## src/rtl/pe_os_drain_if.sv

```systemverilog
// rtl/pe_os_drain_if.sv - operand, accumulate and drain signal bundle for one PE
interface pe_os_drain_if #(
  parameter int WIDTH = 8,
  parameter int ACC   = 32
);
  logic             valid_in;
  logic [WIDTH-1:0] a_in;
  logic [WIDTH-1:0] b_in;
  logic             clear;
  logic [WIDTH-1:0] a_out;
  logic [WIDTH-1:0] b_out;
  logic             valid_out;
  logic [ACC-1:0]   acc_out;
  logic             ovf;
  logic             drain_capture;
  logic             drain_shift;
  logic [ACC-1:0]   drain_in;
  logic             drain_valid_in;
  logic [ACC-1:0]   drain_out;
  logic             drain_valid_out;

  modport slave (
    input  valid_in, a_in, b_in, clear, drain_capture, drain_shift, drain_in, drain_valid_in,
    output a_out, b_out, valid_out, acc_out, ovf, drain_out, drain_valid_out
  );

  modport master (
    output valid_in, a_in, b_in, clear, drain_capture, drain_shift, drain_in, drain_valid_in,
    input  a_out, b_out, valid_out, acc_out, ovf, drain_out, drain_valid_out
  );
endinterface

```

## src/rtl/pe_os_drain.sv

```systemverilog
// rtl/pe_os_drain.sv - output-stationary PE with optional multiplier stage, saturation and drain chain
module pe_os_drain #(
  parameter int WIDTH     = 8,
  parameter int ACC       = 32,
  parameter int MUL_STAGE = 0,
  parameter int SAT       = 0
) (
  input logic          clk,
  input logic          rst,
  pe_os_drain_if.slave pe
);
  logic [WIDTH-1:0] a_q, a_d;
  logic [WIDTH-1:0] b_q, b_d;
  logic             valid_q, valid_d;
  logic [ACC-1:0]   acc_q, acc_d;
  logic             ovf_q, ovf_d;
  logic [ACC-1:0]   drain_q, drain_d;
  logic             drain_valid_q, drain_valid_d;

  logic signed [2*WIDTH-1:0] a_ext, b_ext, prod_w;
  logic [ACC-1:0]            prod_ext;
  logic [ACC-1:0]            st_p;
  logic                      st_v, st_c;
  logic [ACC:0]              sum_w;
  logic                      sum_ovf;
  logic [ACC-1:0]            sat_val;

  assign a_ext    = (2*WIDTH)'($signed(pe.a_in));
  assign b_ext    = (2*WIDTH)'($signed(pe.b_in));
  assign prod_w   = a_ext * b_ext;
  assign prod_ext = ACC'(prod_w);

  // The clear tag travels with its product so a restart lines up with the first new term.
  if (MUL_STAGE != 0) begin : g_mul_pipe
    logic [ACC-1:0] p_q;
    logic           pv_q, pc_q;
    always_ff @(posedge clk) begin
      if (rst) begin
        p_q  <= '0;
        pv_q <= 1'b0;
        pc_q <= 1'b0;
      end else begin
        p_q  <= prod_ext;
        pv_q <= pe.valid_in;
        pc_q <= pe.clear;
      end
    end
    assign st_p = p_q;
    assign st_v = pv_q;
    assign st_c = pc_q;
  end else begin : g_mul_comb
    assign st_p = prod_ext;
    assign st_v = pe.valid_in;
    assign st_c = pe.clear;
  end

  // One extra bit makes overflow visible as a disagreement of the top two sum bits.
  assign sum_w   = {acc_q[ACC-1], acc_q} + {st_p[ACC-1], st_p};
  assign sum_ovf = sum_w[ACC] ^ sum_w[ACC-1];
  assign sat_val = sum_w[ACC] ? {1'b1, {(ACC-1){1'b0}}} : {1'b0, {(ACC-1){1'b1}}};

  always_comb begin
    valid_d = pe.valid_in;
    a_d     = a_q;
    b_d     = b_q;
    if (pe.valid_in) begin
      a_d = pe.a_in;
      b_d = pe.b_in;
    end

    acc_d = acc_q;
    ovf_d = ovf_q;
    if (st_c) begin
      acc_d = st_v ? st_p : '0;
      ovf_d = 1'b0;
    end else if (st_v) begin
      acc_d = (SAT != 0 && sum_ovf) ? sat_val : sum_w[ACC-1:0];
      if (sum_ovf) begin
        ovf_d = 1'b1;
      end
    end

    // Capture takes the pre-update accumulator, so draining can overlap accumulation.
    drain_d       = drain_q;
    drain_valid_d = drain_valid_q;
    if (pe.drain_capture) begin
      drain_d       = acc_q;
      drain_valid_d = 1'b1;
    end else if (pe.drain_shift) begin
      drain_d       = pe.drain_in;
      drain_valid_d = pe.drain_valid_in;
    end
  end

  always_ff @(posedge clk) begin
    if (rst) begin
      a_q           <= '0;
      b_q           <= '0;
      valid_q       <= 1'b0;
      acc_q         <= '0;
      ovf_q         <= 1'b0;
      drain_q       <= '0;
      drain_valid_q <= 1'b0;
    end else begin
      a_q           <= a_d;
      b_q           <= b_d;
      valid_q       <= valid_d;
      acc_q         <= acc_d;
      ovf_q         <= ovf_d;
      drain_q       <= drain_d;
      drain_valid_q <= drain_valid_d;
    end
  end

  assign pe.a_out           = a_q;
  assign pe.b_out           = b_q;
  assign pe.valid_out       = valid_q;
  assign pe.acc_out         = acc_q;
  assign pe.ovf             = ovf_q;
  assign pe.drain_out       = drain_q;
  assign pe.drain_valid_out = drain_valid_q;
endmodule

```

## src/flat_wrapper.sv

```systemverilog
// flat-port wrapper written by rule: the top's interface ports become plain ports
module pe_os_drain_flat 
#(
  parameter int WIDTH     = 8,
  parameter int ACC       = 32,
  parameter int MUL_STAGE = 0,
  parameter int SAT       = 0
)
  (clk, rst, pe_valid_in, pe_a_in, pe_b_in, pe_clear, pe_drain_capture, pe_drain_shift, pe_drain_in, pe_drain_valid_in, pe_a_out, pe_b_out, pe_valid_out, pe_acc_out, pe_ovf, pe_drain_out, pe_drain_valid_out);
  pe_os_drain_if #(.WIDTH(WIDTH), .ACC(ACC)) pe_i ();
  input logic clk;
  input logic rst;
  input wire logic [$bits(pe_i.valid_in)-1:0] pe_valid_in;
  input wire logic [$bits(pe_i.a_in)-1:0] pe_a_in;
  input wire logic [$bits(pe_i.b_in)-1:0] pe_b_in;
  input wire logic [$bits(pe_i.clear)-1:0] pe_clear;
  input wire logic [$bits(pe_i.drain_capture)-1:0] pe_drain_capture;
  input wire logic [$bits(pe_i.drain_shift)-1:0] pe_drain_shift;
  input wire logic [$bits(pe_i.drain_in)-1:0] pe_drain_in;
  input wire logic [$bits(pe_i.drain_valid_in)-1:0] pe_drain_valid_in;
  output wire logic [$bits(pe_i.a_out)-1:0] pe_a_out;
  output wire logic [$bits(pe_i.b_out)-1:0] pe_b_out;
  output wire logic [$bits(pe_i.valid_out)-1:0] pe_valid_out;
  output wire logic [$bits(pe_i.acc_out)-1:0] pe_acc_out;
  output wire logic [$bits(pe_i.ovf)-1:0] pe_ovf;
  output wire logic [$bits(pe_i.drain_out)-1:0] pe_drain_out;
  output wire logic [$bits(pe_i.drain_valid_out)-1:0] pe_drain_valid_out;
  assign pe_i.valid_in = pe_valid_in;
  assign pe_i.a_in = pe_a_in;
  assign pe_i.b_in = pe_b_in;
  assign pe_i.clear = pe_clear;
  assign pe_i.drain_capture = pe_drain_capture;
  assign pe_i.drain_shift = pe_drain_shift;
  assign pe_i.drain_in = pe_drain_in;
  assign pe_i.drain_valid_in = pe_drain_valid_in;
  assign pe_a_out = pe_i.a_out;
  assign pe_b_out = pe_i.b_out;
  assign pe_valid_out = pe_i.valid_out;
  assign pe_acc_out = pe_i.acc_out;
  assign pe_ovf = pe_i.ovf;
  assign pe_drain_out = pe_i.drain_out;
  assign pe_drain_valid_out = pe_i.drain_valid_out;
  pe_os_drain #(.WIDTH(WIDTH), .ACC(ACC), .MUL_STAGE(MUL_STAGE), .SAT(SAT)) u_core (.clk(clk), .rst(rst), .pe(pe_i));
endmodule
```

## config.mk

```make
export PLATFORM = ihp-sg13g2
export DESIGN_NAME = pe_os_drain_flat
export DESIGN_NICKNAME = d
export VERILOG_FILES = /design/src/rtl/pe_os_drain_if.sv /design/src/rtl/pe_os_drain.sv /design/src/flat_wrapper.sv
export SDC_FILE = /design/constraint.sdc
export NUM_CORES = 1
export LEC_CHECK = 0
export BUFFER_PORTS_ARGS = -buffer_cell sg13g2_buf_2
export CORE_ASPECT_RATIO = 0.8
export CORE_MARGIN = 24
export CORE_UTILIZATION = 65
export DETAILED_ROUTE_END_ITERATION = 10
export GPL_TIMING_DRIVEN = 0
export PLACE_DENSITY = 0.88
export SKIP_LAST_GASP = 1
export SLEW_MARGIN = 10
export SYNTH_ARGS = -nofsm -noshare
export SYNTH_HDL_FRONTEND = slang
export SYNTH_SLANG_ARGS = --single-unit
```

## constraint.sdc

```tcl
create_clock -name clk -period 8.6 [get_ports clk]
set_input_delay 1.72 -clock clk [delete_from_list [all_inputs] [get_ports clk]]
set_output_delay 1.72 -clock clk [all_outputs]
set_load 0.005 [all_outputs]
```

==> results of run 1 <==
-- cell families after synthesis --
logic type	after synthesis
AO/OA/AOI/OAI	377
XOR/XNOR	105
buffers and inverters	182
flip-flops	83
multiplexers	62
other	1
AND/OR/NAND/NOR	643
-- cells in the mapped netlist, types with 35 or more instances --
cell type,number,area [um^2]
a21o_1,41,521
a21oi_1,133,1210
a22oi_1,47,510
and2_1,44,399
buf_1,73,530
dfrbpq_1,83,4070
inv_1,48,261
mux2_1,62,1120
nand2_1,222,1610
nand2b_1,46,417
nand3_1,54,490
nor2_1,91,660
nor2b_1,35,318
nor3_1,36,327
o21ai_1,137,1240
xnor2_1,78,1130
-- state kept, by name (all words and copies together) (netlist names) --
| register | flops |
|---|---|
| u_core.pe.acc_out | 32 |
| u_core.pe.drain_out | 32 |
| u_core.pe.a_out | 8 |
| u_core.pe.b_out | 8 |
| u_core.pe.drain_valid_out | 1 |
| u_core.pe.ovf | 1 |
| u_core.pe.valid_out | 1 |
-- metrics by stage --
step	power [mW]	util
floorplan	1.50	-
global placement	1.72	0.733
detailed placement	1.78	0.756
CTS	2.22	0.787
global route	2.37	0.787
finish	2.25	0.787
-- layout by cell type, fill, tap and decap left out, types with 47 or more instances in the layout --
master,count
nand2_1,222
o21ai_1,137
buf_1,155
xnor2_1,78
a22oi_1,47
dfrbpq_1,83
nor2_1,91
a21oi_1,133
mux2_1,62
buf_2,142
nand3_1,54
inv_1,61
tiehi,83
-- worst max-delay path: cells and delay by family --
kind	cells	cell delay (ps)
buffers and inverters	15	2110
muxes	1	200
AOI/OAI and AO/OA	10	1650
xor gates and xnor gates	1	190
and+or+nand+nor	8	1230
-- final timing paths --
check	start	end	cells past startpoint
max reg2reg	u_core.pe.acc_out[1]	u_core.pe.acc_out[21]	25
min	u_core.pe.ovf	u_core.pe.ovf	2
max	pe_b_in[2]	u_core.pe.acc_out[21]	35
min reg2reg	u_core.pe.ovf	u_core.pe.ovf	2
-- cell type report --
| type | instances | area [um^2] | area share |
|---|---|---|---|
| Multi-Input combinational cell | 1187 | 12000 | 0.573 |
| Buffer | 134 | 1470 | 0.0703 |
| Clock buffer | 17 | 749 | 0.0359 |
| Timing Repair Buffer | 203 | 1690 | 0.0811 |
| Clock inverter | 13 | 70.8 | 0.00339 |
| Tie cell | 83 | 602 | 0.0288 |
| Inverter | 48 | 261 | 0.0125 |
| Sequential cell | 83 | 4070 | 0.195 |
-- power by group --
group / internal, mW / switching (mW)
Clock: 0.283 / 0.140
Sequential: 0.609 / 0.0390
Combinational: 0.498 / 0.683
-- per-layer routing --
metal,vias to the layer above,routed length (um),GRT usage
Metal4,66,3620,0.00561
Metal1,5587,-,-
Metal3,719,22700,0.240
Metal2,5230,22200,0.322
Metal5,-,687,0.00151
==> metrics, run 1 <==
mux share of post-synthesis cell area=0.0633; Routed wire per std cell=between 20 and 30 um; first-pass GRT wire length=around 75000 um; Final min period=about 7000 ps; Worst VDD drop=around 4800 uV; antenna violations before repair=0; Yosys Warn Count=1; Placed Area=0.0201 mm^2; PD cells=roughly 110 mW/mm^2; post-CTS sizing=0; max frequency=between 100 and 150 MHz; 1st-pass router iterations=5; final non-filler cell total=approximately 1.8k; WP data required=8750 ps; Worst path slowest cell=a221oi_1; grt total ovfl=0; Placed Instances=around 1.7k; design area=between 0.02 and 0.025 mm^2; total detailed-routing wirelength=between 40000 and 50000 um; failing checks=max-fanout violations; vias per cell=6.56; XOR/XNOR Fraction of Synth Area=0.0858; slowest stage delay, CP=between 200 and 300 ps; Crit. End Element=flop; Clock Path Buffers=2; Root Buffer=buf_8; H-Tree Depth=4; Num CTS Buffers=17; Post-Synthesis Cells=roughly 1.5k; Clk pin slew, worst setup/hold paths=roughly 30 ps; Post-synth top flop=dfrbpq_1; Core ar.=0.0265 mm^2; max-slew violations=0; drt first-iter violations=between 900 and 1k; Worst Skew=7.43 ps; # IOs=around 140; Post-CTS Setup Bufs=0; std cell rows=38; pin count of the biggest net entering global routing=17; outcome=finished, violations left; Final nets=roughly 1.8k; Worst Hold Class=reg -> reg; max-fanout violation count=1; crit share post-route=0.809; Clock Latency Late Sink=~300 ps; Worst R2R Setup Slack=between 4000 and 5000 ps; worst slack, placed=1530 ps; setup ws final=roughly 1600 ps; number of remaining DRC errors=0; I/O Buffers=around 120; Setup-failing EPs final=0; main combinational cell family by area after synthesis=simple AND/OR/NAND/NOR gates; MaxCap Viol Count=0; antenna viol nets, final=0; Mapped Area=approximately 0.018 mm^2; GP Congestion=about 0.58; sequential area share after synthesis=0.229; Die X=around 230 um; n_taps=0; Slew HR=0.840; WP data arrival=a little over 7000 ps; CP max FO=8; CTS tree=done; critical path's most frequent cell=buf_1; post-DP HPWL=around 40000 um; WS Path Type=in -> reg; Synth cell types=36; Hold Slack=roughly 290 ps; Synth Area per Inst=between 10 and 15 um^2; Final TNS setup=0 ps; vias in the first global route=10.9k; ANT cells=0; hold_buf cts=0; synthesis-stage register bit count=between 80 and 90; final hold vios=0; fill count=~1.2k; area grow syn2layout=17.5%; simple-gate share of the synthesized area=0.313; die area=0.0456 mm^2; gr usage total=0.140; Leak Pwr=483 nW; routed via count=~12k; Die Ht=about 200 um; share of cells above drive strength 1=0.118; complex-gate fraction of the synthesized area=0.211; RSZ-0062 raised after global routing=false; slew of the pin with the lowest slew margin=between 400 and 500 ps; CTS sink count=83; Initial Utilization=0.670; crit start category=input port
Note: power is estimated with default switching activity, not from simulation.
==> inputs of run 2 (changes only) <==
Settings changed: CORE_UTILIZATION 65 to 56, PLACE_DENSITY 0.88 to 0.8.
Clock period 8.6 ns to 6.25 ns, I/O delays scaled along.
==> run 2 against run 1 <==
The run still ends with max-fanout violations unresolved. Critical path type unchanged. Via count decreased by 1.8%. Hold slack got worse by 5.2 ps. Clock power is 37% higher. Sequential cell count unchanged. Clock skew increased by 14 ps. Highest routed layer unchanged.
==> metrics, run 2 (synthesized netlist as in run 1, its figures left out) <==
Hold Slack=286 ps (-5.20 ps); I/O Buffers=121 (unchanged); final non-filler cell total=1776 (+0.45%); overall power=3.10 mW (+38%); max frequency=approximately 170 MHz; Crit. Startpoint=pe_b_in[2]; die area=0.0513 mm^2 (+12%); total detailed-routing wirelength=48900 um (-0.57%); Placed Area=0.0201 mm^2 (unchanged); Setup-failing EPs final=0 (unchanged); vias in the first global route=11.0k (+0.15%); Final TNS setup=0 ps (unchanged); Root Buffer=buf_8; post-DP HPWL=40100 um (about the same); max-slew violations=0 (unchanged); Num CTS Buffers=17 (unchanged); outcome=finished, violations left; Worst R2R Setup Slack=1910 ps (-2190 ps); slowest stage delay, CP=210 ps (-70 ps); Worst VDD drop=5440 uV (+13%); CP max FO=8 (unchanged); Worst setup endpoint=u_core.pe.acc_out[25]; worst slack, placed=-376 ps (-1910 ps); fill count=1661 (+35%); crit start category=input port; Die Ht=207 um (+5.8%); GP Congestion=0.569 (-1.2%); grt Metal2 use=0.277 (-0.0450); 1st-pass router iterations=5 (unchanged); H-Tree Depth=4 (unchanged); Placed Instances=1738 (unchanged); Routed wire per std cell=27.5 um (-1.0%); GRT Metal3 Usage=0.219 (-0.0209); Die X=247 um (+6.1%); Crit. End Element=flop; critical path's most frequent cell=buf_2; first-pass GRT wire length=74300 um (-1.5%); WP data arrival=6050 ps (-1060 ps); grt peak-use layer=Metal2; Final min period=5920 ps; routed via count=11.4k (-1.8%); setup ws final=334 ps (-1310 ps); most common cell after layout, fill and taps aside=nand2_1; Leak Pwr=723 nW (+50%); antenna viol nets, final=0 (unchanged); area grow syn2layout=17.9%; WP data required=6380 ps (-2370 ps); most frequent cells in the layout=nand2_1 (221), buf_1 (156), buf_2 (149); CTS tree=done; reg2reg end=u_core.pe.acc_out[24]; CTS sink count=83 (unchanged); share of cells above drive strength 1=0.122 (+0.00454); drt first-iter violations=935 (+1.1%); design area=0.0210 mm^2 (+0.37%); Metal4 GRT Util=0.00335 (-0.00226); failing checks=max-fanout violations; Clock Latency Late Sink=310 ps (about the same); std cell rows=41 (+7.9%); multi-input logic area=0.0120 mm^2 (about the same); MaxCap Viol Count=0 (unchanged); Core ar.=0.0308 mm^2 (+16%); Clk pin slew, worst setup/hold paths=30 ps (about the same); pin count of the biggest net entering global routing=17 (unchanged); Worst Reg-to-Reg Cells=27 (+8.0%); post-route core utilization=0.681 (-0.106); Initial Utilization=0.577 (-0.0925); Worst Hold Class=reg -> reg; vias per cell=6.41 (-2.3%); Worst path slowest cell=and3_2; antenna violations before repair=0 (unchanged); number of remaining DRC errors=0 (unchanged); PD cells=148 mW/mm^2 (+37%); hold path start=u_core.pe.ovf; max-fanout violation count=1 (unchanged); sequential cell area=0.00407 mm^2 (unchanged); worst r2r src=u_core.pe.acc_out[0]; Slew HR=0.830 (-0.00959); WS Path Type=in -> reg; Worst Skew=21.1 ps (+13.6 ps); gr usage total=0.123 (-0.0167); # IOs=138 (unchanged); grt total ovfl=0 (unchanged); hold_buf cts=0 (unchanged); crit share post-route=0.947; n_taps=0 (unchanged); Clock Path Buffers=2 (unchanged); slew of the pin with the lowest slew margin=426 ps (+24.0 ps); RSZ-0062 raised after global routing=false; ANT cells=0 (unchanged); final hold vios=0 (unchanged); Final nets=1820 (+0.44%)
-- run 2: changes by cell type in the layout (fill, tap and decap cells not counted), sizes merged --
cell / before / now
buf: 354 / 362
-- run 2: per-layer routing --
layer	share of wire	wire length [um]
Metal2	0.45	21800
Metal3	0.49	23800
Metal4	0.061	2980
Metal5	0.0061	299
-- run 2: worst max-delay path, delay by kind of cell --
| family | cells | cell delay [ps] |
|---|---|---|
| buf+inv | 13 | 1590 |
| xor+xnor | 4 | 660 |
| simple gates | 7 | 1080 |
| mux | 2 | 340 |
| compound gates | 8 | 1100 |
-- run 2: repair_timing --
item | in CTS | in global routing
gates resized for setup | 0 | 7
gates cloned | 0 | 0
setup buffers | 2 | 6
pin swaps | 1 | 6
setup endpoints to repair | 7 | 14
-- run 2: cell type report --
class	count	area share
repair buffers	211	0.0841
clock inverters	13	0.00338
tie cells	83	0.0287
inverters	48	0.0125
multi-input cells	1187	0.572
clock buffers	17	0.0358
plain buffers	134	0.0700
flip-flops and latches	83	0.194
-- run 2: how the worst min path moves through the flow --
stage | cells after the start | slack [ps] | to
finish | 2 | 290 | u_core.pe.ovf
global route | 2 | 310 | u_core.pe.ovf
CTS | 2 | 290 | u_core.pe.ovf
detailed placement | 2 | 280 | u_core.pe.ovf
global placement | 2 | 270 | u_core.pe.ovf
floorplan | 2 | 270 | u_core.pe.ovf
-- run 2: where the power goes --
part	switching (mW)	internal, mW	total [mW]
Clock	0.190	0.390	0.580
Combinational	0.931	0.698	1.63
Sequential	0.0508	0.837	0.888
==> inputs of run 3 (changes only) <==
Settings changed: CORE_UTILIZATION 56 to 61, PLACE_DENSITY 0.8 to 0.83, SETUP_SLACK_MARGIN set to 0.4, SLEW_MARGIN 10 to unset.
Clock period 6.25 ns to 5.6 ns, I/O delays scaled along.
==> run 3 against run 2 <==
Critical endpoint unchanged. Clock skew down 13 ps. Die area shrank 6.5%. Count of clock-buffer cells in the layout did not move. Utilization grew 9.7 points. Routed wire length up 4.6%. Sequential cell count unchanged. Highest routed layer unchanged. Critical path depth down 5. Global-route usage is 1.2 points higher. The run still ends with max-fanout violations unresolved. Sequential share of layout area shrank 0.78 points. Setup slack improved by 150 ps. Non-clock buffer count up 66. Largest cell class unchanged. Largest power group unchanged. Via count up 4.1%.
==> metrics, run 3 (synthesized netlist as in run 1, its figures left out) <==
total detailed-routing wirelength=51100 um (+4.6%); Worst VDD drop=7870 uV (+45%); Placed Instances=1738 (unchanged); final hold vios=0 (unchanged); Final nets=1886 (+3.6%); Clock Latency Late Sink=300 ps (about the same); hold path start=u_core.pe.ovf; worst slack, placed=-873 ps (-497 ps); WP data arrival=5280 ps (-770 ps); Worst Reg-to-Reg Cells=27 (unchanged); worst r2r src=u_core.pe.acc_out[0]; GRT Metal3 Usage=0.232 (+0.0127); Root Buffer=buf_8; critical path's most frequent cell=o21ai_1; Routed wire per std cell=27.7 um (+0.84%); number of remaining DRC errors=0 (unchanged); final non-filler cell total=1842 (+3.7%); share of cells above drive strength 1=0.149 (+0.0266); area grow syn2layout=22.9%; Setup-failing EPs final=0 (unchanged); Clock Path Buffers=2 (unchanged); max-slew violations=0 (unchanged); most frequent cells in the layout=nand2_1 (215), buf_1 (186), buf_2 (163); grt Metal2 use=0.312 (+0.0351); die area=0.0479 mm^2 (-6.5%); I/O Buffers=121 (unchanged); max-fanout violation count=1 (unchanged); PD cells=167 mW/mm^2 (+13%); GP Congestion=0.555 (-2.5%); vias in the first global route=11.0k (+0.77%); Initial Utilization=0.633 (+0.0556); routed via count=11.9k (+4.1%); antenna violations before repair=0 (unchanged); crit start category=input port; Worst setup endpoint=u_core.pe.acc_out[25]; Worst Hold Class=reg -> reg; Slew HR=0.830 (about the same); H-Tree Depth=4 (unchanged); WP data required=5770 ps (-610 ps); crit share post-route=0.913; Metal4 GRT Util=0.00333 (-0.0000193); pin count of the biggest net entering global routing=17 (unchanged); Clk pin slew, worst setup/hold paths=30 ps (about the same); std cell rows=39 (-4.9%); Crit. End Element=flop; Worst Skew=8.10 ps (-13.0 ps); grt total ovfl=0 (unchanged); ANT cells=0 (unchanged); WS Path Type=in -> reg; failing checks=max-fanout violations; Worst R2R Setup Slack=1550 ps (-360 ps); design area=0.0218 mm^2 (+4.2%); Worst path slowest cell=a221oi_1; grt peak-use layer=Metal2; Num CTS Buffers=17 (unchanged); Final min period=between 5000 and 6000 ps; max frequency=a little under 200 MHz; Die Ht=201 um (-3.2%); RSZ-0062 raised after global routing=false; drt first-iter violations=1023 (+9.4%); outcome=finished, violations left; Placed Area=0.0201 mm^2 (unchanged); Leak Pwr=537 nW (-26%); # IOs=138 (unchanged); vias per cell=6.44 (+0.40%); CTS tree=done; most common cell after layout, fill and taps aside=nand2_1; Core ar.=0.0281 mm^2 (-8.8%); CP max FO=8 (unchanged); post-DP HPWL=40200 um (about the same); first-pass GRT wire length=75800 um (+2.0%); Die X=239 um (-3.4%); 1st-pass router iterations=5 (unchanged); Crit. Startpoint=pe_a_in[1]; slew of the pin with the lowest slew margin=426 ps (+0.250 ps); n_taps=0 (unchanged); post-route core utilization=0.778 (+0.0970); CTS sink count=83 (unchanged); antenna viol nets, final=0 (unchanged); gr usage total=0.135 (+0.0116); setup ws final=488 ps (+153 ps); hold_buf cts=0 (unchanged); reg2reg end=u_core.pe.acc_out[25]; Hold Slack=291 ps (+4.42 ps); MaxCap Viol Count=0 (unchanged); slowest stage delay, CP=300 ps (+90 ps)
[run 3: power by group]
| group | internal [mW] | switching, mW | total, mW |
|---|---|---|---|
| Clock | 0.435 | 0.220 | 0.655 |
| Combinational | 0.896 | 1.11 | 2.01 |
| Sequential | 0.934 | 0.0580 | 0.992 |
| Total | 2.27 | 1.39 | 3.66 |
[run 3: timing repair]
item / CTS / global route
pin swaps: 16 / 56
hold endpoints to repair: 0 / 0
endpoints found under the setup margin: 19 / 18
gates resized for setup: 21 / 67
setup buffers: 19 / 55
[run 3: worst min path at each step]
stage,to,slack (ps),depth (start not counted)
final,u_core.pe.ovf,290,2
after floorplan,u_core.pe.ovf,270,2
after global placement,u_core.pe.ovf,280,2
after detailed placement,u_core.pe.ovf,280,2
after CTS,u_core.pe.ovf,290,2
after global routing,u_core.pe.b_out[6],320,2
[run 3: critical path, delay by kind of cell]
kind                   cells  cell delay [ps]
multiplexers               1              210
AND/OR/NAND/NOR           10             1390
buffers and inverters      8              810
AO/OA/AOI/OAI              9             1530
XOR/XNOR                   1              220
[run 3: metrics by stage]
stage | total power, mW | setup TNS (ps)
6_report | 3.66 | 0
4_1_cts | 3.45 | 0
5_1_grt | 3.85 | 0
2_1_floorplan | 2.30 | 0
3_3_place_gp | 2.65 | 0
3_5_place_dp | 2.74 | -11640
[run 3: metal layers]
layer / wire (um) / up-vias
Metal5: 679 / -
Metal4: 3900 / 54
Metal1: - / 5746
Metal3: 23600 / 740
Metal2: 22900 / 5321
[run 3: layout make-up]
class                      instances  area, um^2
multi-input combinational       1187       12100
fill                            1291        6250
sequential                        83        4070
timing repair buffer             277        2470
buffer                           134        1520
clock buffer                      17         749
tie                               83         602
inverter                          48         261
clock inverter                    13        70.8
